This run uses the IHP SG13G2 PDK with a modified .lib file. The gates' delay, capacitance and power values were changed, so the results differ from those of the original IHP SG13G2. The other PDK files (.lef, .gds, wire RC) are unchanged.

<file path="src/rtl/sdram_init_ref_if.sv">
// sdram_init_ref_if: SDRAM command bus plus refresh handshake between sequencer and arbiter
interface sdram_init_ref_if #(
  parameter int ADDR_W = 12,
  parameter int BA_W = 2
);
  logic [3:0] sdram_cmd;
  logic [BA_W-1:0] sdram_ba;
  logic [ADDR_W-1:0] sdram_addr;
  logic init_done;
  logic ref_req;
  logic ref_en;
  logic ref_done;
  logic ref_overdue;
  modport master (
    output sdram_cmd, sdram_ba, sdram_addr, init_done, ref_req, ref_done, ref_overdue,
    input ref_en
  );
  modport slave (
    input sdram_cmd, sdram_ba, sdram_addr, init_done, ref_req, ref_done, ref_overdue,
    output ref_en
  );
endinterface

</file>
<file path="src/rtl/sdram_init_ref.sv">
// sdram_init_ref: SDRAM power-up initialisation and periodic auto-refresh sequencer
module sdram_init_ref #(
  parameter int ADDR_W = 12,
  parameter int BA_W = 2,
  parameter int T_POWERUP = 20000,
  parameter int T_RP = 2,
  parameter int T_RFC = 7,
  parameter int T_MRD = 2,
  parameter int INIT_REFRESHES = 8,
  parameter int REF_INTERVAL = 1562,
  parameter int CAS_LAT = 3,
  parameter logic [2:0] BL_CODE = 3'b111
) (
  input logic sclk,
  input logic rst,
  sdram_init_ref_if.master bus
);
  localparam logic [3:0] NOP = 4'b0111;
  localparam logic [3:0] PRE = 4'b0010;
  localparam logic [3:0] AREF = 4'b0001;
  localparam logic [3:0] MRS = 4'b0000;
  localparam int CW = $clog2(T_POWERUP + T_RP + T_RFC + T_MRD + 2);
  localparam int RW = $clog2(REF_INTERVAL + 1);
  localparam int NW = $clog2(INIT_REFRESHES + 1);
  localparam logic [ADDR_W-1:0] A10 = ADDR_W'(1) << 10;
  localparam logic [ADDR_W-1:0] MODE = ADDR_W'({3'(CAS_LAT), 1'b0, BL_CODE});
  // Each wait state issues the next command on the edge that ends it, so a
  // command lands on the bus in the cycle the previous wait expires.
  typedef enum logic [2:0] {S_WAIT, S_TRP, S_TRFC, S_TMRD, S_IDLE, R_TRP, R_TRFC} state_t;
  state_t state;
  logic [CW-1:0] cnt;
  logic [NW-1:0] nref;
  logic [RW-1:0] rtmr;
  logic wrap;
  logic start;
  assign wrap = bus.init_done && rtmr == RW'(REF_INTERVAL - 1);
  assign start = state == S_IDLE && bus.ref_req && bus.ref_en;
  // Sequencer FSM, refresh timer and all registered outputs
  always_ff @(posedge sclk or posedge rst)
    if (rst) begin
      state <= S_WAIT;
      cnt <= '0;
      nref <= '0;
      rtmr <= '0;
      bus.sdram_cmd <= NOP;
      bus.sdram_addr <= '0;
      bus.sdram_ba <= '0;
      bus.init_done <= 1'b0;
      bus.ref_req <= 1'b0;
      bus.ref_done <= 1'b0;
      bus.ref_overdue <= 1'b0;
    end else begin
      bus.sdram_cmd <= NOP;
      bus.sdram_addr <= '0;
      bus.sdram_ba <= '0;
      bus.ref_done <= 1'b0;
      cnt <= cnt + CW'(1);
      if (bus.init_done) rtmr <= wrap ? '0 : rtmr + RW'(1);
      bus.ref_req <= wrap || (bus.ref_req && !start);
      if (wrap && bus.ref_req && !start) bus.ref_overdue <= 1'b1;
      case (state)
        S_WAIT:
          if (cnt == CW'(T_POWERUP)) begin
            bus.sdram_cmd <= PRE;
            bus.sdram_addr <= A10;
            cnt <= '0;
            state <= S_TRP;
          end
        S_TRP:
          if (cnt == CW'(T_RP - 1)) begin
            bus.sdram_cmd <= AREF;
            nref <= nref + NW'(1);
            cnt <= '0;
            state <= S_TRFC;
          end
        S_TRFC:
          if (cnt == CW'(T_RFC - 1)) begin
            cnt <= '0;
            if (nref == NW'(INIT_REFRESHES)) begin
              bus.sdram_cmd <= MRS;
              bus.sdram_addr <= MODE;
              state <= S_TMRD;
            end else begin
              bus.sdram_cmd <= AREF;
              nref <= nref + NW'(1);
            end
          end
        S_TMRD:
          if (cnt == CW'(T_MRD - 1)) begin
            bus.init_done <= 1'b1;
            state <= S_IDLE;
          end
        S_IDLE: begin
          cnt <= '0;
          if (start) begin
            bus.sdram_cmd <= PRE;
            bus.sdram_addr <= A10;
            state <= R_TRP;
          end
        end
        R_TRP:
          if (cnt == CW'(T_RP - 1)) begin
            bus.sdram_cmd <= AREF;
            cnt <= '0;
            state <= R_TRFC;
          end
        R_TRFC:
          if (cnt == CW'(T_RFC - 1)) begin
            bus.ref_done <= 1'b1;
            state <= S_IDLE;
          end
        default: state <= S_WAIT;
      endcase
    end
endmodule

</file>
<file path="src/flat_wrapper.sv">
// flat-port wrapper written by rule: the top's interface ports become plain ports
module sdram_init_ref_flat 
#(
  parameter int ADDR_W = 12,
  parameter int BA_W = 2,
  parameter int T_POWERUP = 20000,
  parameter int T_RP = 2,
  parameter int T_RFC = 7,
  parameter int T_MRD = 2,
  parameter int INIT_REFRESHES = 8,
  parameter int REF_INTERVAL = 1562,
  parameter int CAS_LAT = 3,
  parameter logic [2:0] BL_CODE = 3'b111
)
  (sclk, rst, bus_sdram_cmd, bus_sdram_ba, bus_sdram_addr, bus_init_done, bus_ref_req, bus_ref_done, bus_ref_overdue, bus_ref_en);
  sdram_init_ref_if #(.ADDR_W(ADDR_W), .BA_W(BA_W)) bus_i ();
  input logic sclk;
  input logic rst;
  output wire logic [$bits(bus_i.sdram_cmd)-1:0] bus_sdram_cmd;
  output wire logic [$bits(bus_i.sdram_ba)-1:0] bus_sdram_ba;
  output wire logic [$bits(bus_i.sdram_addr)-1:0] bus_sdram_addr;
  output wire logic [$bits(bus_i.init_done)-1:0] bus_init_done;
  output wire logic [$bits(bus_i.ref_req)-1:0] bus_ref_req;
  output wire logic [$bits(bus_i.ref_done)-1:0] bus_ref_done;
  output wire logic [$bits(bus_i.ref_overdue)-1:0] bus_ref_overdue;
  input wire logic [$bits(bus_i.ref_en)-1:0] bus_ref_en;
  assign bus_sdram_cmd = bus_i.sdram_cmd;
  assign bus_sdram_ba = bus_i.sdram_ba;
  assign bus_sdram_addr = bus_i.sdram_addr;
  assign bus_init_done = bus_i.init_done;
  assign bus_ref_req = bus_i.ref_req;
  assign bus_ref_done = bus_i.ref_done;
  assign bus_ref_overdue = bus_i.ref_overdue;
  assign bus_i.ref_en = bus_ref_en;
  sdram_init_ref #(.ADDR_W(ADDR_W), .BA_W(BA_W), .T_POWERUP(T_POWERUP), .T_RP(T_RP), .T_RFC(T_RFC), .T_MRD(T_MRD), .INIT_REFRESHES(INIT_REFRESHES), .REF_INTERVAL(REF_INTERVAL), .CAS_LAT(CAS_LAT), .BL_CODE(BL_CODE)) u_core (.sclk(sclk), .rst(rst), .bus(bus_i));
endmodule
</file>
<file path="config.mk">
export PLATFORM = ihp-sg13g2
export DESIGN_NAME = sdram_init_ref_flat
export DESIGN_NICKNAME = d
export VERILOG_FILES = /design/src/rtl/sdram_init_ref_if.sv /design/src/rtl/sdram_init_ref.sv /design/src/flat_wrapper.sv
export SDC_FILE = /design/constraint.sdc
export NUM_CORES = 1
export LEC_CHECK = 0
export ABC_AREA = 1
export BUFFER_PORTS_ARGS = -buffer_cell sg13g2_buf_2
export CAP_MARGIN = 30
export CORE_ASPECT_RATIO = 1.1
export CORE_UTILIZATION = 60
export DETAILED_ROUTE_END_ITERATION = 6
export GPL_ROUTABILITY_DRIVEN = 0
export GPL_TIMING_DRIVEN = 0
export LIB_FILES = /design/modified/sg13g2_stdcell_typ_1p20V_25C.lib
export PLACE_DENSITY = 0.83
export SLEW_MARGIN = 5
export SYNTH_ARGS = -nofsm -noshare
export SYNTH_HDL_FRONTEND = slang
export SYNTH_SLANG_ARGS = --single-unit
export TNS_END_PERCENT = 30
</file>
<file path="constraint.sdc">
create_clock -name sclk -period 2.47 [get_ports sclk]
set_input_delay 0.247 -clock sclk [delete_from_list [all_inputs] [get_ports sclk]]
set_output_delay 0.247 -clock sclk [all_outputs]
set_load 0.05 [all_outputs]
</file>
<file path="ihp-sg13g2_excerpts/config.mk">
# Some lines of ihp-sg13g2/config.mk
# A value set with ?= is a default, which the design's own settings replace.
export DONT_USE_CELLS += \
sg13g2_lgcp_1 \
sg13g2_sighold \
sg13g2_slgcp_1 \
sg13g2_dfrbp_2
export IO_PLACER_V ?= Metal2
export IO_PLACER_H ?= Metal3
export CORE_MARGIN ?= 17.5
export PLACE_DENSITY ?= 0.65
export MIN_ROUTING_LAYER    ?= Metal2
export MAX_ROUTING_LAYER    ?= Metal5
</file>
<file path="ihp-sg13g2_excerpts/tech.lef">
# Some lines of ihp-sg13g2/lef/sg13g2_tech.lef
LAYER Metal2
  TYPE ROUTING ;
  DIRECTION VERTICAL ;
  PITCH 0.48 ;
  WIDTH 0.20 ;
END Metal2
LAYER Metal3
  TYPE ROUTING ;
  DIRECTION HORIZONTAL ;
  PITCH 0.42 ;
  WIDTH 0.20 ;
END Metal3
LAYER Metal4
  TYPE ROUTING ;
  DIRECTION VERTICAL ;
  PITCH 0.48 ;
  WIDTH 0.20 ;
END Metal4
LAYER Metal5
  TYPE ROUTING ;
  DIRECTION HORIZONTAL ;
  PITCH 0.42 ;
  WIDTH 0.20 ;
END Metal5
# Some lines of ihp-sg13g2/lef/sg13g2_stdcell.lef
SITE CoreSite
  CLASS CORE ;
  SIZE 0.48 BY 3.78 ;
END CoreSite
</file>
<file path="ihp-sg13g2_excerpts/setRC.tcl">
# Some lines of ihp-sg13g2/setRC.tcl
# kohm/um and pF/um, for estimates until the routed wires are extracted.
set_layer_rc -layer Metal2 -resistance 2.53519E-03 -capacitance 1.69121E-04
set_layer_rc -layer Metal3 -resistance 1.54329E-03 -capacitance 1.82832E-04
set_layer_rc -layer Metal4 -resistance 6.31424E-04 -capacitance 1.66454E-04
set_layer_rc -layer Metal5 -resistance 6.84051E-04 -capacitance 8.57431E-05
set_wire_rc -signal -resistance 2.07259E-03 -capacitance 1.73072E-04
set_wire_rc -clock -resistance 2.48603E-03 -capacitance 1.44812E-04
</file>
<file path="ihp-sg13g2_excerpts/modified/cells.lib">
/* Modified .lib (not the original IHP SG13G2 values) */
/* An excerpt, not the whole library; the values are the modified ones that the flow read. It holds,
   for a selection of cell families, the type with the most instances after synthesis of the first
   run. Some cells of the worst setup path after layout of the first run are included. Delay tables
   are given for some arcs of that path, cut to the rows and columns near its slews and loads. The
   other tables are samples, cut to their first index points. Other cells, attributes and tables are
   omitted. */
/* /design/modified/sg13g2_stdcell_typ_1p20V_25C.lib (modified) */
library (sg13g2_stdcell_typ_1p20V_25C) {
  delay_model : table_lookup;
  capacitive_load_unit (1,pf);
  leakage_power_unit : "1pW";
  time_unit : "1ns";
  voltage_unit : "1V";
  nom_voltage : 1.2;
  power_lut_template (POWER_7x7ds1) {
    variable_1 : input_transition_time;
    variable_2 : total_output_net_capacitance;
  }
  lu_table_template (TIMING_DELAY_7x7ds1) {
    variable_1 : input_net_transition;
    variable_2 : total_output_net_capacitance;
  }
  power_lut_template (passive_POWER_7x1ds1) {
    variable_1 : input_transition_time;
  }
  cell (sg13g2_a21oi_1) {
    area : 9.072;
    cell_leakage_power : 133.938;
    pin (Y) {
      direction : "output";
      function : "!((A1*A2)+B1)";
      timing () {
        related_pin : "A1";
        timing_sense : negative_unate;
        timing_type : combinational;
        cell_rise (TIMING_DELAY_7x7ds1) {
          index_1 ("0.0186, 0.0966, 0.174");
          index_2 ("0.001, 0.0234");
          values ( \
            "0.0497248, 0.189425", \
            "0.0770067, 0.223832", \
            "0.0919408, 0.252759" \
          );
        }
      }
    }
    pin (A1) {
      direction : "input";
      capacitance : 0.00295364;
    }
    pin (A2) {
      direction : "input";
      capacitance : 0.0029885;
    }
    pin (B1) {
      direction : "input";
      capacitance : 0.00282072;
    }
  }
  cell (sg13g2_and3_1) {
    area : 12.7008;
    cell_leakage_power : 151.062;
    pin (X) {
      direction : "output";
      function : "(A*B*C)";
      timing () {
        related_pin : "A";
        timing_sense : positive_unate;
        timing_type : combinational;
        cell_rise (TIMING_DELAY_7x7ds1) {
          index_1 ("0.0186, 0.0966, 0.174");
          index_2 ("0.001, 0.0234, 0.039");
          values ( \
            "0.0737183, 0.135717, 0.171766", \
            "0.099794, 0.162211, 0.198497", \
            "0.118776, 0.182452, 0.218755" \
          );
        }
      }
    }
    pin (A) {
      direction : "input";
      capacitance : 0.00360072;
    }
    pin (B) {
      direction : "input";
      capacitance : 0.00357046;
    }
    pin (C) {
      direction : "input";
      capacitance : 0.00358192;
    }
  }
  cell (sg13g2_buf_1) {
    area : 7.2576;
    cell_leakage_power : 152.237;
    pin (X) {
      direction : "output";
      function : "A";
      timing () {
        related_pin : "A";
        timing_sense : positive_unate;
        timing_type : combinational;
        cell_rise (TIMING_DELAY_7x7ds1) {
          index_1 ("0.0186, 0.0966");
          index_2 ("0.001, 0.0234, 0.039");
          values ( \
            "0.0467188, 0.108396, 0.149358", \
            "0.0779958, 0.140274, 0.181302" \
          );
        }
      }
    }
    pin (A) {
      direction : "input";
      capacitance : 0.00242183;
    }
  }
  cell (sg13g2_dfrbpq_1) {
    area : 48.9888;
    cell_leakage_power : 898.508;
    pin (Q) {
      direction : "output";
      function : "IQ";
      timing () {
        related_pin : "CLK";
        timing_sense : non_unate;
        timing_type : rising_edge;
        cell_rise (TIMING_DELAY_7x7ds1) {
          index_1 ("0.0186, 0.0966");
          index_2 ("0.001, 0.0234");
          values ( \
            "0.209458, 0.296885", \
            "0.259803, 0.348001" \
          );
        }
      }
    }
    pin (CLK) {
      direction : "input";
      capacitance : 0.00310204;
      internal_power () {
        rise_power (passive_POWER_7x1ds1) {
          index_1 ("0.0186, 0.0966");
          values ( \
            "0.00905838, 0.00874161" \
          );
        }
      }
    }
    pin (D) {
      direction : "input";
      capacitance : 0.00158997;
    }
    pin (RESET_B) {
      direction : "input";
      capacitance : 0.00569706;
    }
    ff (IQ,IQN) {
      clear : "RESET_B'";
      clocked_on : "CLK";
      next_state : "D";
    }
  }
  cell (sg13g2_inv_1) {
    area : 5.4432;
    cell_leakage_power : 88.8345;
    pin (Y) {
      direction : "output";
      function : "!(A)";
    }
    pin (A) {
      direction : "input";
      capacitance : 0.00401443;
    }
  }
  cell (sg13g2_inv_4) {
    area : 10.8864;
    pin (Y) {
      direction : "output";
      function : "!(A)";
      timing () {
        related_pin : "A";
        timing_sense : negative_unate;
        timing_type : combinational;
        cell_fall (TIMING_DELAY_7x7ds1) {
          index_1 ("0.0966, 0.174");
          index_2 ("0.001, 0.0936");
          values ( \
            "0.045412, 0.167101", \
            "0.0567061, 0.21531" \
          );
        }
      }
    }
    pin (A) {
      direction : "input";
      capacitance : 0.0157095;
    }
  }
  cell (sg13g2_nand2_1) {
    area : 7.2576;
    cell_leakage_power : 134.055;
    pin (Y) {
      direction : "output";
      function : "!(A*B)";
      internal_power () {
        related_pin : "B";
        rise_power (POWER_7x7ds1) {
          index_1 ("0.0186, 0.0966, 0.174");
          index_2 ("0.001, 0.0234, 0.039");
          values ( \
            "0.00138107, 0.00148553, 0.00146805", \
            "0.00127306, 0.00138915, 0.00139283", \
            "0.00135543, 0.00134549, 0.00137176" \
          );
        }
      }
    }
    pin (A) {
      direction : "input";
      capacitance : 0.00398258;
    }
    pin (B) {
      direction : "input";
      capacitance : 0.00410981;
    }
  }
  cell (sg13g2_nand2_2) {
    area : 10.8864;
    pin (Y) {
      direction : "output";
      function : "!(A*B)";
      timing () {
        related_pin : "A";
        timing_sense : negative_unate;
        timing_type : combinational;
        cell_fall (TIMING_DELAY_7x7ds1) {
          index_1 ("0.0186, 0.0966, 0.174");
          index_2 ("0.001, 0.0468");
          values ( \
            "0.0213744, 0.098935", \
            "0.0374714, 0.130811", \
            "0.0465537, 0.158499" \
          );
        }
      }
    }
    pin (A) {
      direction : "input";
      capacitance : 0.00771644;
    }
    pin (B) {
      direction : "input";
      capacitance : 0.00788412;
    }
  }
  cell (sg13g2_nand3_1) {
    area : 9.072;
    pin (Y) {
      direction : "output";
      function : "!(A*B*C)";
      timing () {
        related_pin : "A";
        timing_sense : negative_unate;
        timing_type : combinational;
        cell_fall (TIMING_DELAY_7x7ds1) {
          index_1 ("0.0186, 0.0966, 0.174, 0.3294");
          index_2 ("0.001, 0.0234");
          values ( \
            "0.0338258, 0.138787", \
            "0.0534539, 0.167152", \
            "0.0659376, 0.194293", \
            "0.0832724, 0.239629" \
          );
        }
      }
    }
    pin (A) {
      direction : "input";
      capacitance : 0.00397408;
    }
    pin (B) {
      direction : "input";
      capacitance : 0.0041531;
    }
    pin (C) {
      direction : "input";
      capacitance : 0.00411125;
    }
  }
  cell (sg13g2_nor2_1) {
    area : 7.2576;
    cell_leakage_power : 99.5082;
    pin (Y) {
      direction : "output";
      function : "!(A+B)";
      internal_power () {
        related_pin : "B";
        rise_power (POWER_7x7ds1) {
          index_1 ("0.0186, 0.0966, 0.174");
          index_2 ("0.001, 0.0234, 0.039");
          values ( \
            "0.00221144, 0.00262507, 0.00262755", \
            "0.00212886, 0.0023743, 0.00240947", \
            "0.00228141, 0.00235241, 0.00237126" \
          );
        }
      }
    }
    pin (A) {
      direction : "input";
      capacitance : 0.00307109;
    }
    pin (B) {
      direction : "input";
      capacitance : 0.00294825;
    }
  }
  cell (sg13g2_nor2b_2) {
    area : 12.7008;
    pin (Y) {
      direction : "output";
      function : "!(A+!B_N)";
      timing () {
        related_pin : "B_N";
        timing_sense : positive_unate;
        timing_type : combinational;
        cell_rise (TIMING_DELAY_7x7ds1) {
          index_1 ("0.0186, 0.0966, 0.174");
          index_2 ("0.001, 0.0468");
          values ( \
            "0.0612747, 0.166906", \
            "0.0909355, 0.196659", \
            "0.110627, 0.216969" \
          );
        }
      }
    }
    pin (A) {
      direction : "input";
      capacitance : 0.00572837;
    }
    pin (B_N) {
      direction : "input";
      capacitance : 0.00270727;
    }
  }
  cell (sg13g2_nor3_2) {
    area : 16.3296;
    pin (Y) {
      direction : "output";
      function : "!(A+B+C)";
      timing () {
        related_pin : "A";
        timing_sense : negative_unate;
        timing_type : combinational;
        cell_rise (TIMING_DELAY_7x7ds1) {
          index_1 ("0.0186, 0.0966");
          index_2 ("0.001, 0.0468, 0.078");
          values ( \
            "0.0544599, 0.21412, 0.321227", \
            "0.0740145, 0.235459, 0.342954" \
          );
        }
      }
      timing () {
        related_pin : "C";
        timing_sense : negative_unate;
        timing_type : combinational;
        cell_rise (TIMING_DELAY_7x7ds1) {
          index_1 ("0.0966, 0.174");
          index_2 ("0.001, 0.0468");
          values ( \
            "0.0542314, 0.220614", \
            "0.0653571, 0.244489" \
          );
        }
      }
    }
    pin (A) {
      direction : "input";
      capacitance : 0.00581729;
    }
    pin (B) {
      direction : "input";
      capacitance : 0.00580932;
    }
    pin (C) {
      direction : "input";
      capacitance : 0.00562757;
    }
  }
  cell (sg13g2_o21ai_1) {
    area : 9.072;
    cell_leakage_power : 236.817;
    pin (Y) {
      direction : "output";
      function : "!((A1+A2)*B1)";
      timing () {
        related_pin : "A1";
        timing_sense : negative_unate;
        timing_type : combinational;
        cell_rise (TIMING_DELAY_7x7ds1) {
          index_1 ("0.0186, 0.0966, 0.174");
          index_2 ("0.001, 0.0234");
          values ( \
            "0.0681783, 0.2281", \
            "0.0972553, 0.261153", \
            "0.116162, 0.28944" \
          );
        }
      }
    }
    pin (A1) {
      direction : "input";
      capacitance : 0.00394471;
    }
    pin (A2) {
      direction : "input";
      capacitance : 0.0039085;
    }
    pin (B1) {
      direction : "input";
      capacitance : 0.00375527;
    }
  }
  cell (sg13g2_tielo) {
    area : 7.2576;
    cell_leakage_power : 76.3594;
    pin (L_LO) {
      direction : "output";
      function : "0";
    }
  }
  cell (sg13g2_xnor2_1) {
    area : 14.5152;
    cell_leakage_power : 227.877;
    pin (Y) {
      direction : "output";
      function : "!(A^B)";
      timing () {
        related_pin : "A";
        timing_sense : non_unate;
        timing_type : combinational;
        cell_rise (TIMING_DELAY_7x7ds1) {
          index_1 ("0.0186, 0.0966, 0.174");
          index_2 ("0.001, 0.0234");
          values ( \
            "0.0636434, 0.218106", \
            "0.0958672, 0.255742", \
            "0.115885, 0.288249" \
          );
        }
      }
    }
    pin (A) {
      direction : "input";
      capacitance : 0.00742076;
    }
    pin (B) {
      direction : "input";
      capacitance : 0.00671657;
    }
  }
}
</file>
# results with the modified .lib
Use of the excerpt's cells after synthesis of the first run.
Cells by type: dfrbpq_1 (number 42, total area 2057.5 um^2); nand2_1 (number 38, total area 275.8 um^2); nor2_1 (number 34, total area 246.8 um^2); inv_1 (number 32, total area 174.2 um^2); buf_1 (number 13, total area 94.3 um^2); nand3_1 (number 12, total area 108.9 um^2); o21ai_1 (number 7, total area 63.5 um^2); a21oi_1 (number 6, total area 54.4 um^2); xnor2_1 (number 5, total area 72.6 um^2); nor3_2 (number 3, total area 49.0 um^2); and3_1 (number 3, total area 38.1 um^2); nand2_2 (number 3, total area 32.7 um^2); inv_4 (number 2, total area 21.8 um^2); nor2b_2 (number 1, total area 12.7 um^2); tielo (number 1, total area 7.3 um^2); other types (11) (number 50, total area 504.4 um^2); total (number 252, total area 3813.9 um^2).

Slew, load and delay along the final worst setup path of the first run. With extracted wires. A load is pins plus wire; the timer also models wire resistance, so a delay can differ from the table's value at that load.

Path type: register -> register. Launch clock arrival: 0.2157 ns.

Arcs: dfrbpq_1 (timing arc CLK -> Q, transitions rise -> rise, wire delay to the input 0.0000 ns, input transition 0.0411 ns, load capacitance 0.0230 pF, arc delay 0.3100 ns); inv_4 (timing arc A -> Y, transitions rise -> fall, wire delay to the input 0.0004 ns, input transition 0.1339 ns, load capacitance 0.0189 pF, arc delay 0.0777 ns); nor3_2 (timing arc A -> Y, transitions fall -> rise, wire delay to the input 0.0002 ns, input transition 0.0534 ns, load capacitance 0.0191 pF, arc delay 0.1266 ns); nand3_1 (timing arc A -> Y, transitions rise -> fall, wire delay to the input 0.0002 ns, input transition 0.1189 ns, load capacitance 0.0150 pF, arc delay 0.1308 ns); nor3_2 (timing arc C -> Y, transitions fall -> rise, wire delay to the input 0.0001 ns, input transition 0.1181 ns, load capacitance 0.0196 pF, arc delay 0.1261 ns); nand3_1 (timing arc A -> Y, transitions rise -> fall, wire delay to the input 0.0003 ns, input transition 0.1260 ns, load capacitance 0.0194 pF, arc delay 0.1562 ns); nor3_2 (timing arc C -> Y, transitions fall -> rise, wire delay to the input 0.0002 ns, input transition 0.1466 ns, load capacitance 0.0221 pF, arc delay 0.1416 ns); nand2_2 (timing arc A -> Y, transitions rise -> fall, wire delay to the input 0.0002 ns, input transition 0.1397 ns, load capacitance 0.0134 pF, arc delay 0.0705 ns); nand2b_2 (timing arc B -> Y, transitions fall -> rise, wire delay to the input 0.0001 ns, input transition 0.0528 ns, load capacitance 0.0032 pF, arc delay 0.0246 ns); nor2b_2 (timing arc B_N -> Y, transitions rise -> rise, wire delay to the input 0.0000 ns, input transition 0.0218 ns, load capacitance 0.0043 pF, arc delay 0.0702 ns).

Arrival: 1.4518 ns. Required time: 2.5333 ns. Slack: 1.0815 ns.

# results with the modified .lib
==> results.cfg, run 1 <==
[placement]
dp_slack_ns = 1.100
placed_area_um2 = 4059
post-dp-hpwl_um = 4470
io_buffers = 15

[sta]
rsz0062_at_grt = false
finalCritPeriodShare_pct = 56.21
fanout_violations = 0
fin_ws_ns = 1.082
drv_slew = 0
worst_slew_pin_slew_ns = 0.2556
skew_ns = 0.004056
relSlewSlack_pct = 89.80
fmax_ghz = 0.7202
period_needed_ns = 1.388
fin_setup_tns_ns = 0
finalHoldViolCount = 0
setup_viol = 0

[layout]
layout-drive-gt1-share_pct = 14.81
syn_to_final_growth_pct = 11.27
finish.net_count = 296
diodes = 0
fillCellCount = 280
final_area_um2 = 4244

[drt]
vias_per_cell = 5.539
vias = 1645
drc = 0
ant_nets = 0
wl_um = 5697
drtIter0Drc = 103
wl_per_cell_um = 19.18
first_pass_iters = 4

[die]
rows = 21
die_y_um = 118.6
die_x_um = 111.0
nWellTaps = 0
dieArea_um2 = 13170
coreArea_um2 = 5982
io_pins = 25
start_util_pct = 63.75

[clock_network]
cts-root-buf = buf_4
numCtsBuffers = 9
path_clk_slew_ns = 0.04
ctsResizeCount = 0
cts_setup_buffers = 0
clock-sinks = 42
tritoncts = done
cts_buffer_depth = 2
insertion_delay_ns = 0.22
htreeDepth = 3
hold_buffers = 0

[synthesis]
ys_ff_latch = 42
yosysMostFrequentCell = dfrbpq_1
synth.cell_area_um2 = 3814
ys_seq_area_share_pct = 53.95
synthFlopType = dfrbpq_1
synthTopCellsByArea = dfrbpq_1, nand2_1, nor2_1, nor3_1, inv_1
synth.top_cell.area_share_pct = 53.95
synthCells = 252
yosysTopAreaCell = dfrbpq_1
synth_common_cells = dfrbpq_1, nand2_1, nor2_1
ys_warn_count = 1
synth.avg_cell_area_um2 = 15.13
synth_cell_type_count = 26

[global_route]
antenna_found_initial = 0
grt_pass1_wl_um = 9273
grt_use_total_pct = 6.450
grt_pass1_vias = 1636
overflow = 0
grt_max_degree = 9

[run_status]
outcome = complete, no violations

[worst_setup_path]
worstPathRequired_ns = 2.53
r2r_start = u_core.cnt[2]$_DFF_PP0_
reg2reg_depth = 9
rr_endpoint = u_core.cnt[14]$_DFF_PP0_
crit_type = reg -> reg
endpoint_kind = flop
cpMostUsedCell = nor3_2
slowest_delay_ns = 0.31
crit_arrival_ns = 1.45
crit_end = u_core.cnt[14]$_DFF_PP0_
cp_cell_sequence = inv_4 > nor3_2 > nand3_1 > nor3_2 > nand3_1 > nor3_2 > nand2_2 > nand2b_2 > nor2b_2
slowest_stage = dfrbpq_1
setup.worst_path.start = u_core.cnt[2]$_DFF_PP0_
start_kind = flop
crit_fanout = 4
r2r_setup_slack_ns = 1.08

[power_and_ir_drop]
power_uw = 1041
p_leak_uw = 0.1806
power.density_nw_per_um2 = 245.2
ir_drop_v = 0.002088

[job]
cap_violations = 0

[worst_hold_path]
hp-class = in -> reg
[worst min path at each step]
stage          depth (start not counted)                                  end  slack (ns)                       start
4_1_cts                                3  u_core.bus.sdram_addr[10]$_DFF_PP0_        0.24                  bus_ref_en
6_report                               3  u_core.bus.sdram_addr[10]$_DFF_PP0_        0.24                  bus_ref_en
5_1_grt                                3  u_core.bus.sdram_addr[10]$_DFF_PP0_        0.22                  bus_ref_en
3_3_place_gp                           2           u_core.nref[2]$_DFFE_PP0P_        0.34  u_core.nref[2]$_DFFE_PP0P_
2_1_floorplan                          2           u_core.nref[2]$_DFFE_PP0P_        0.33  u_core.nref[2]$_DFFE_PP0P_
3_5_place_dp                           2           u_core.nref[2]$_DFFE_PP0P_        0.35  u_core.nref[2]$_DFFE_PP0P_
[where the power goes]
group	switching [uW]	internal (uW)
sequential	0	743
combinational	25.0	2.85
clock	161	108
total	186	854
[sequential cells by signal (all words and copies together) (netlist names)]
register                cells
u_core.cnt                 15
u_core.rtmr                11
u_core.bus.sdram_addr       2
u_core.bus.ref_overdue      1
u_core.nref                 4
u_core.bus.sdram_cmd        3
u_core.state                3
u_core.bus.init_done        1
u_core.bus.ref_done         1
u_core.bus.ref_req          1
[through the flow]
step	hold slack [ns]	instances	util, %
2_1_floorplan	0.3325	260	-
3_3_place_gp	0.3443	275	67.00
3_5_place_dp	0.3498	282	67.85
4_1_cts	0.2378	297	70.94
5_1_grt	0.2249	297	70.94
6_report	0.2399	297	70.94
[routing by layer]
metal	GRT usage [%]	up-vias	wire length (um)
Metal5	0	-	0
Metal4	0	0	16
Metal3	10.48	8	2550
Metal2	16.00	732	3129
Metal1	-	905	-
[cells by family (layout without fill, tap and decap cells)]
| logic type | Yosys count | in the layout | synth area share (%) |
|---|---|---|---|
| buffers and inverters | 50 | 87 | 8.183 |
| xor gates and xnor gates | 8 | 8 | 3.045 |
| AOI/OAI and AO/OA | 15 | 15 | 3.758 |
| and+or+nand+nor | 136 | 136 | 30.88 |
| other | 1 | 9 | 0.1903 |
| DFF | 42 | 42 | 53.95 |
[placed cells by master, fill, tap and decap left out]
master,count
a21o_1,2
a21oi_1,6
and3_1,3
buf_1,20
buf_2,21
buf_4,9
dfrbpq_1,42
inv_1,32
inv_2,3
inv_4,2
nand2_1,38
nand2_2,3
nand2b_1,5
nand2b_2,1
nand3_1,12
nand3b_1,1
nand4_1,2
nor2_1,34
nor2b_1,5
nor2b_2,1
nor3_1,23
nor3_2,3
nor4_1,4
nor4_2,1
o21ai_1,7
tielo,9
xnor2_1,5
xor2_1,3
[area by class of cell]
| class | count | area (um^2) | area share [%] |
|---|---|---|---|
| sequential | 42 | 2058 | 48.48 |
| multi-input combinational | 159 | 1437 | 33.86 |
| inverter | 37 | 217.7 | 5.130 |
| timing repair buffer | 22 | 186.9 | 4.404 |
| clock buffer | 15 | 185.1 | 4.361 |
| buffer | 13 | 94.35 | 2.223 |
| tie | 9 | 65.32 | 1.539 |
[critical path: cells and delay by family, from the launching register on]
| family | cells | cell delay, ns |
|---|---|---|
| AND/OR/NAND/NOR | 8 | 0.85 |
| flip-flops | 1 | 0.31 |
| buffers and inverters | 1 | 0.08 |
No activity file was read; power rests on OpenSTA's default activity.
==> run 2, diff against run 1 <==
--- a/config.mk
+++ b/config.mk
@@ -9,12 +9,12 @@
 export BUFFER_PORTS_ARGS = -buffer_cell sg13g2_buf_2
 export CAP_MARGIN = 30
 export CORE_ASPECT_RATIO = 1.1
-export CORE_UTILIZATION = 60
+export CORE_UTILIZATION = 58
 export DETAILED_ROUTE_END_ITERATION = 6
 export GPL_ROUTABILITY_DRIVEN = 0
 export GPL_TIMING_DRIVEN = 0
 export LIB_FILES = /design/modified/sg13g2_stdcell_typ_1p20V_25C.lib
-export PLACE_DENSITY = 0.83
+export PLACE_DENSITY = 0.81
 export SLEW_MARGIN = 5
 export SYNTH_ARGS = -nofsm -noshare
 export SYNTH_HDL_FRONTEND = slang
==> constraint.sdc (replaced) <==
create_clock -name sclk -period 1.4 [get_ports sclk]
set_input_delay 0.14 -clock sclk [delete_from_list [all_inputs] [get_ports sclk]]
set_output_delay 0.14 -clock sclk [all_outputs]
set_load 0.05 [all_outputs]
# results with the modified .lib
==> results.cfg, run 2 (same netlist as run 1, synthesis figures left out) <==
[run_status]
outcome = complete, no violations

[worst_setup_path]
crit_arrival_ns = 1.39
cp_num_buf_inv = 8
slowest_delay_ns = 0.28
worstPathRequired_ns = 1.44
start_kind = flop
endpoint_kind = flop
crit_type = reg -> reg
cpMostUsedCell = buf_1
r2r_setup_slack_ns = 0.05
cp_cell_sequence = nand2_2 > nor3_2 > nand3_1 > buf_1 > buf_1 > buf_1 > buf_1 > buf_1 > buf_1 > buf_1 > inv_2 > nor2_1 > nor3_1
crit_fanout = 4
slowest_stage = dfrbpq_2
cp_top_family = buffers and inverters

[global_route]
overflow = 0
grt_pass1_wl_um = 9014
antenna_found_initial = 0
grt_pass1_vias = 1676
grt_max_degree = 9
grt_use_total_pct = 6.109

[sta]
finalCritPeriodShare_pct = 96.38
fin_setup_tns_ns = 0
fmax_ghz = 0.7412
drv_slew = 0
setup_viol = 0
rsz0062_at_grt = true
fanout_violations = 0
relSlewSlack_pct = 89.39
period_needed_ns = 1.349
finalHoldViolCount = 0
worst_slew_pin_slew_ns = 0.2661
skew_ns = 0.004253

[power_and_ir_drop]
clockPowerShare_pct = 25.7
power.switching_uw = 324.0
seq_power_share_pct = 71.6
power.density_nw_per_um2 = 413.5
sw_frac_of_total_pct = 17.68
power.internal_uw = 1508
p_leak_uw = 0.2006
power_uw = 1833
ir_drop_v = 0.003332
power_frac_comb_pct = 2.7

[clock_network]
numCtsBuffers = 9
cts_buffer_depth = 2
insertion_delay_ns = 0.21
htreeDepth = 3
clock-sinks = 42
tritoncts = done
cts-root-buf = buf_4
path_clk_slew_ns = 0.04
hold_buffers = 0

[die]
die_y_um = 120.1
nWellTaps = 0
coreArea_um2 = 6387
die_x_um = 112.3
start_util_pct = 59.72
dieArea_um2 = 13480
rows = 22
io_pins = 25

[worst_hold_path]
hp-class = in -> reg

[drt]
ant_nets = 0
vias = 1714
route.metal3.wl_um = 2481
wl_per_cell_um = 17.42
vias_per_cell = 5.390
wl_um = 5541
wl_metal4_um = 97
drtIter0Drc = 58
first_pass_iters = 4
metal2_length_um = 2962
drc = 0

[layout]
syn_to_final_growth_pct = 16.22
layout_commonest_cell = buf_1
final-seq-area_um2 = 2067
top_register = u_core.cnt
diodes = 0
layout_common_cells = buf_1, nand2_1, dfrbpq_1
fin_cells = 318
layout-drive-gt1-share_pct = 17.61
fillCellCount = 306
largest_registers = u_core.cnt (15), u_core.rtmr (11), u_core.nref (4)
largest_register_ffs = 15
finish.net_count = 317
multi_input_area_um2 = 1444

[placement]
io_buffers = 15
post-dp-hpwl_um = 4066
dp.cells = 283

[job]
cap_violations = 0
run 2: cell count changes in the layout (fill, tap and decap cells not counted):
cell,delta
dfrbpq_1,-5
inv_2,+2
nand2_2,+1
buf_1,+18
dfrbpq_2,+5
nor2_2,+1
nand2_1,-1
nor2_1,-1
buf_2,+1
buf_4,+2
inv_1,-2
run 2: cell type report:
| type | instances | share of cell area, % |
|---|---|---|
| Multi-Input combinational cell | 159 | 32.58 |
| Timing Repair Buffer | 43 | 8.023 |
| Sequential cell | 42 | 46.62 |
| Tie cell | 9 | 1.474 |
| Buffer | 13 | 2.129 |
| Clock buffer | 15 | 4.175 |
| Inverter | 37 | 4.994 |
run 2: what timing repair did:
item	4_1_cts	5_1_grt
pin swaps	1	6
cloned	0	0
setup buffers	1	19
endpoints found under the setup margin	2	7
resized for setup	0	8
run 2: tightest hold or removal path: cells and delay by family:
family	cells	cell delay, ns
buffers and inverters	1	0.06
and+or+nand+nor	1	0.06
AOI/OAI and AO/OA	1	0.06
run 2: per-layer routing:
metal	part of all wire (%)	GRT usage (%)
Metal2	53	14.80
Metal3	45	10.18
Metal4	1.8	0
Metal5	0	0
run 2: power by group through the flow:
stage / Combinational, uW / Clock, uW / Sequential (uW)
final: 50.0 / 470 / 1310
after detailed placement: 49.3 / 0 / 1330
after global placement: 44.4 / 0 / 1330
after floorplan: 39.1 / 0 / 1330
after global routing: 55.2 / 540 / 1310
after CTS: 49.4 / 487 / 1310
run 2: final timing paths:
check	to	depth (start not counted)	from
min	u_core.bus.sdram_addr[10]$_DFF_PP0_	3	bus_ref_en
max in group asynchronous	u_core.rtmr[3]$_DFFE_PP0P_	5	rst
max	u_core.cnt[6]$_DFF_PP0_	13	u_core.cnt[0]$_DFF_PP0_
min in group asynchronous	u_core.nref[3]$_DFFE_PP0P_	4	rst
max reg2reg	u_core.cnt[6]$_DFF_PP0_	13	u_core.cnt[0]$_DFF_PP0_
min reg2reg	u_core.nref[2]$_DFFE_PP0P_	2	u_core.nref[2]$_DFFE_PP0P_
run 2: per-stage QoR:
stage	worst slack [ns]	instance area (um^2)	hold WS [ns]	utilization, %
after floorplan	0.1562	3874	0.2656	-
after global placement	0.03426	4010	0.3408	62.78
after detailed placement	0.02495	4068	0.3491	63.69
after CTS	0.03384	4267	0.1459	66.82
after global routing	-0.03635	4433	0.1680	69.40
final	0.05075	4433	0.1652	69.40
==> run 3, diff against run 2 <==
--- a/config.mk
+++ b/config.mk
@@ -8,8 +8,10 @@
 export ABC_AREA = 1
 export BUFFER_PORTS_ARGS = -buffer_cell sg13g2_buf_2
 export CAP_MARGIN = 30
+export CELL_PAD_IN_SITES_DETAIL_PLACEMENT = 1
+export CELL_PAD_IN_SITES_GLOBAL_PLACEMENT = 1
 export CORE_ASPECT_RATIO = 1.1
-export CORE_UTILIZATION = 58
+export CORE_UTILIZATION = 46
 export DETAILED_ROUTE_END_ITERATION = 6
 export GPL_ROUTABILITY_DRIVEN = 0
 export GPL_TIMING_DRIVEN = 0
# results with the modified .lib
==> results.cfg, run 3 (same netlist as run 1, synthesis figures left out) <==
[global_route]
grt_use_total_pct = 5.867
use_metal2_pct = 14.89
grt-busiest-layer = Metal2
use_metal4_pct = 0
grt_pass1_vias = 1795
overflow = 0
grt_pass1_wl_um = 10520
antenna_found_initial = 0
grt_max_degree = 9
metal3_usage_pct = 9.076

[clock_network]
insertion_delay_ns = 0.22
cts-root-buf = buf_4
cts_buffer_depth = 2
clock-sinks = 42
htreeDepth = 3
tritoncts = done
hold_buffers = 0
path_clk_slew_ns = 0.05
numCtsBuffers = 9

[layout]
layout-drive-gt1-share_pct = 18.27
fin_util_pct = 54.91
finish.net_count = 300
largest_register_ffs = 15
syn_to_final_growth_pct = 12.84
largest_registers = u_core.cnt (15), u_core.rtmr (11), u_core.nref (4)
top_register = u_core.cnt
layout_common_cells = nand2_1, dfrbpq_1, nor2_1
diodes = 0

[sta]
finalCritPeriodShare_pct = 93.98
drv_slew = 0
relSlewSlack_pct = 89.91
fmax_ghz = 0.7600
period_needed_ns = 1.316
whs_ns = 0.1484
fanout_violations = 0
worst_slew_pin_slew_ns = 0.2529
setup_viol = 0
skew_ns = 0.006395
rsz0062_at_grt = true
fin_setup_tns_ns = 0
finalHoldViolCount = 0

[die]
coreArea_um2 = 7838
rows = 24
start_util_pct = 48.66
die_y_um = 130.5
die_x_um = 121.8
io_pins = 25
dieArea_um2 = 15900
nWellTaps = 0

[worst_setup_path]
cpMostUsedCell = nor3_2
start_kind = flop
crit_type = reg -> reg
slowest_stage = dfrbpq_2
endpoint_kind = flop
crit_arrival_ns = 1.39
cp_top_family = simple AND/OR/NAND/NOR gates
cp_cell_sequence = inv_4 > nor3_2 > nand3_1 > nor3_2 > nand3_1 > nor3_2 > nand2_2 > nand2b_2 > nor2b_2
worstPathRequired_ns = 1.47
crit_fanout = 4
slowest_delay_ns = 0.28
cp_num_buf_inv = 1

[power_and_ir_drop]
clockPowerShare_pct = 26.4
p_leak_uw = 0.2793
power_frac_comb_pct = 2.7
power.internal_uw = 1508
power.density_nw_per_um2 = 429.9
ir_drop_v = 0.003132
sw_frac_of_total_pct = 18.48
seq_power_share_pct = 70.9
power.switching_uw = 341.9
power_uw = 1850

[worst_hold_path]
hp-class = in -> reg

[placement]
io_buffers = 15
post-dp-hpwl_um = 4888

[drt]
ant_nets = 0
vias_per_cell = 5.462
drc = 0
vias = 1644
wl_per_cell_um = 20.64
drtIter0Drc = 56
wl_um = 6213
first_pass_iters = 4

[run_status]
outcome = complete, no violations

[job]
cap_violations = 0
run 3: tightest hold or removal path: cells and delay by family:
family                 cells  cell delay [ns]
AOI/OAI and AO/OA          1             0.06
buffers and inverters      1             0.06
and+or+nand+nor            1             0.06
run 3: cell type report:
| class | instances | area (um^2) |
|---|---|---|
| Buffer | 13 | 94.35 |
| Clock buffer | 15 | 185.1 |
| Fill cell | 572 | 3534 |
| Inverter | 37 | 221.4 |
| Multi-Input combinational cell | 159 | 1448 |
| Sequential cell | 42 | 2067 |
| Tie cell | 9 | 65.32 |
| Timing Repair Buffer | 26 | 223.2 |
run 3: final timing paths:
kind / start / end / slack, ns / cells past startpoint
worst min-delay path: bus_ref_en / u_core.bus.sdram_addr[10]$_DFF_PP0_ / 0.15 / 3
worst min register to register: u_core.nref[2]$_DFFE_PP0P_ / u_core.nref[2]$_DFFE_PP0P_ / 0.36 / 2
worst max-delay path: u_core.cnt[2]$_DFF_PP0_ / u_core.cnt[14]$_DFF_PP0_ / 0.08 / 9
max in group asynchronous: rst / u_core.cnt[10]$_DFF_PP0_ / 0.66 / 5
worst max register to register: u_core.cnt[2]$_DFF_PP0_ / u_core.cnt[14]$_DFF_PP0_ / 0.08 / 9
min in group asynchronous: rst / u_core.state[2]$_DFFE_PP0P_ / 0.40 / 4
run 3: repair_timing:
action	4_1_cts	5_1_grt
setup buffers	0	3
endpoints found under the setup margin	0	16
resized for setup	0	9
run 3: stage by stage:
stage               instance area (um^2)  setup slack (ns)  instances
floorplan                           3874            0.1562        260
global placement                    4010           0.02874        275
detailed placement                  4068           0.02719        283
CTS                                 4253          0.007111        298
global route                        4304          -0.04503        301
finish                              4304           0.08422        301
run 3: layer usage:
layer	wire, um	up-vias	part of all wire [%]
Metal5	0	-	0
Metal4	46	0	0.74
Metal3	2666	17	43
Metal2	3500	717	56
Metal1	-	910	-
run 3: power by group through the flow:
stage                     Combinational [uW]  Clock, uW  Sequential, uW
after global routing                    55.6        554            1310
after global placement                  45.0          0            1330
after CTS                               49.8        507            1310
after detailed placement                49.7          0            1330
after floorplan                         39.1          0            1330
final                                   50.6        488            1310
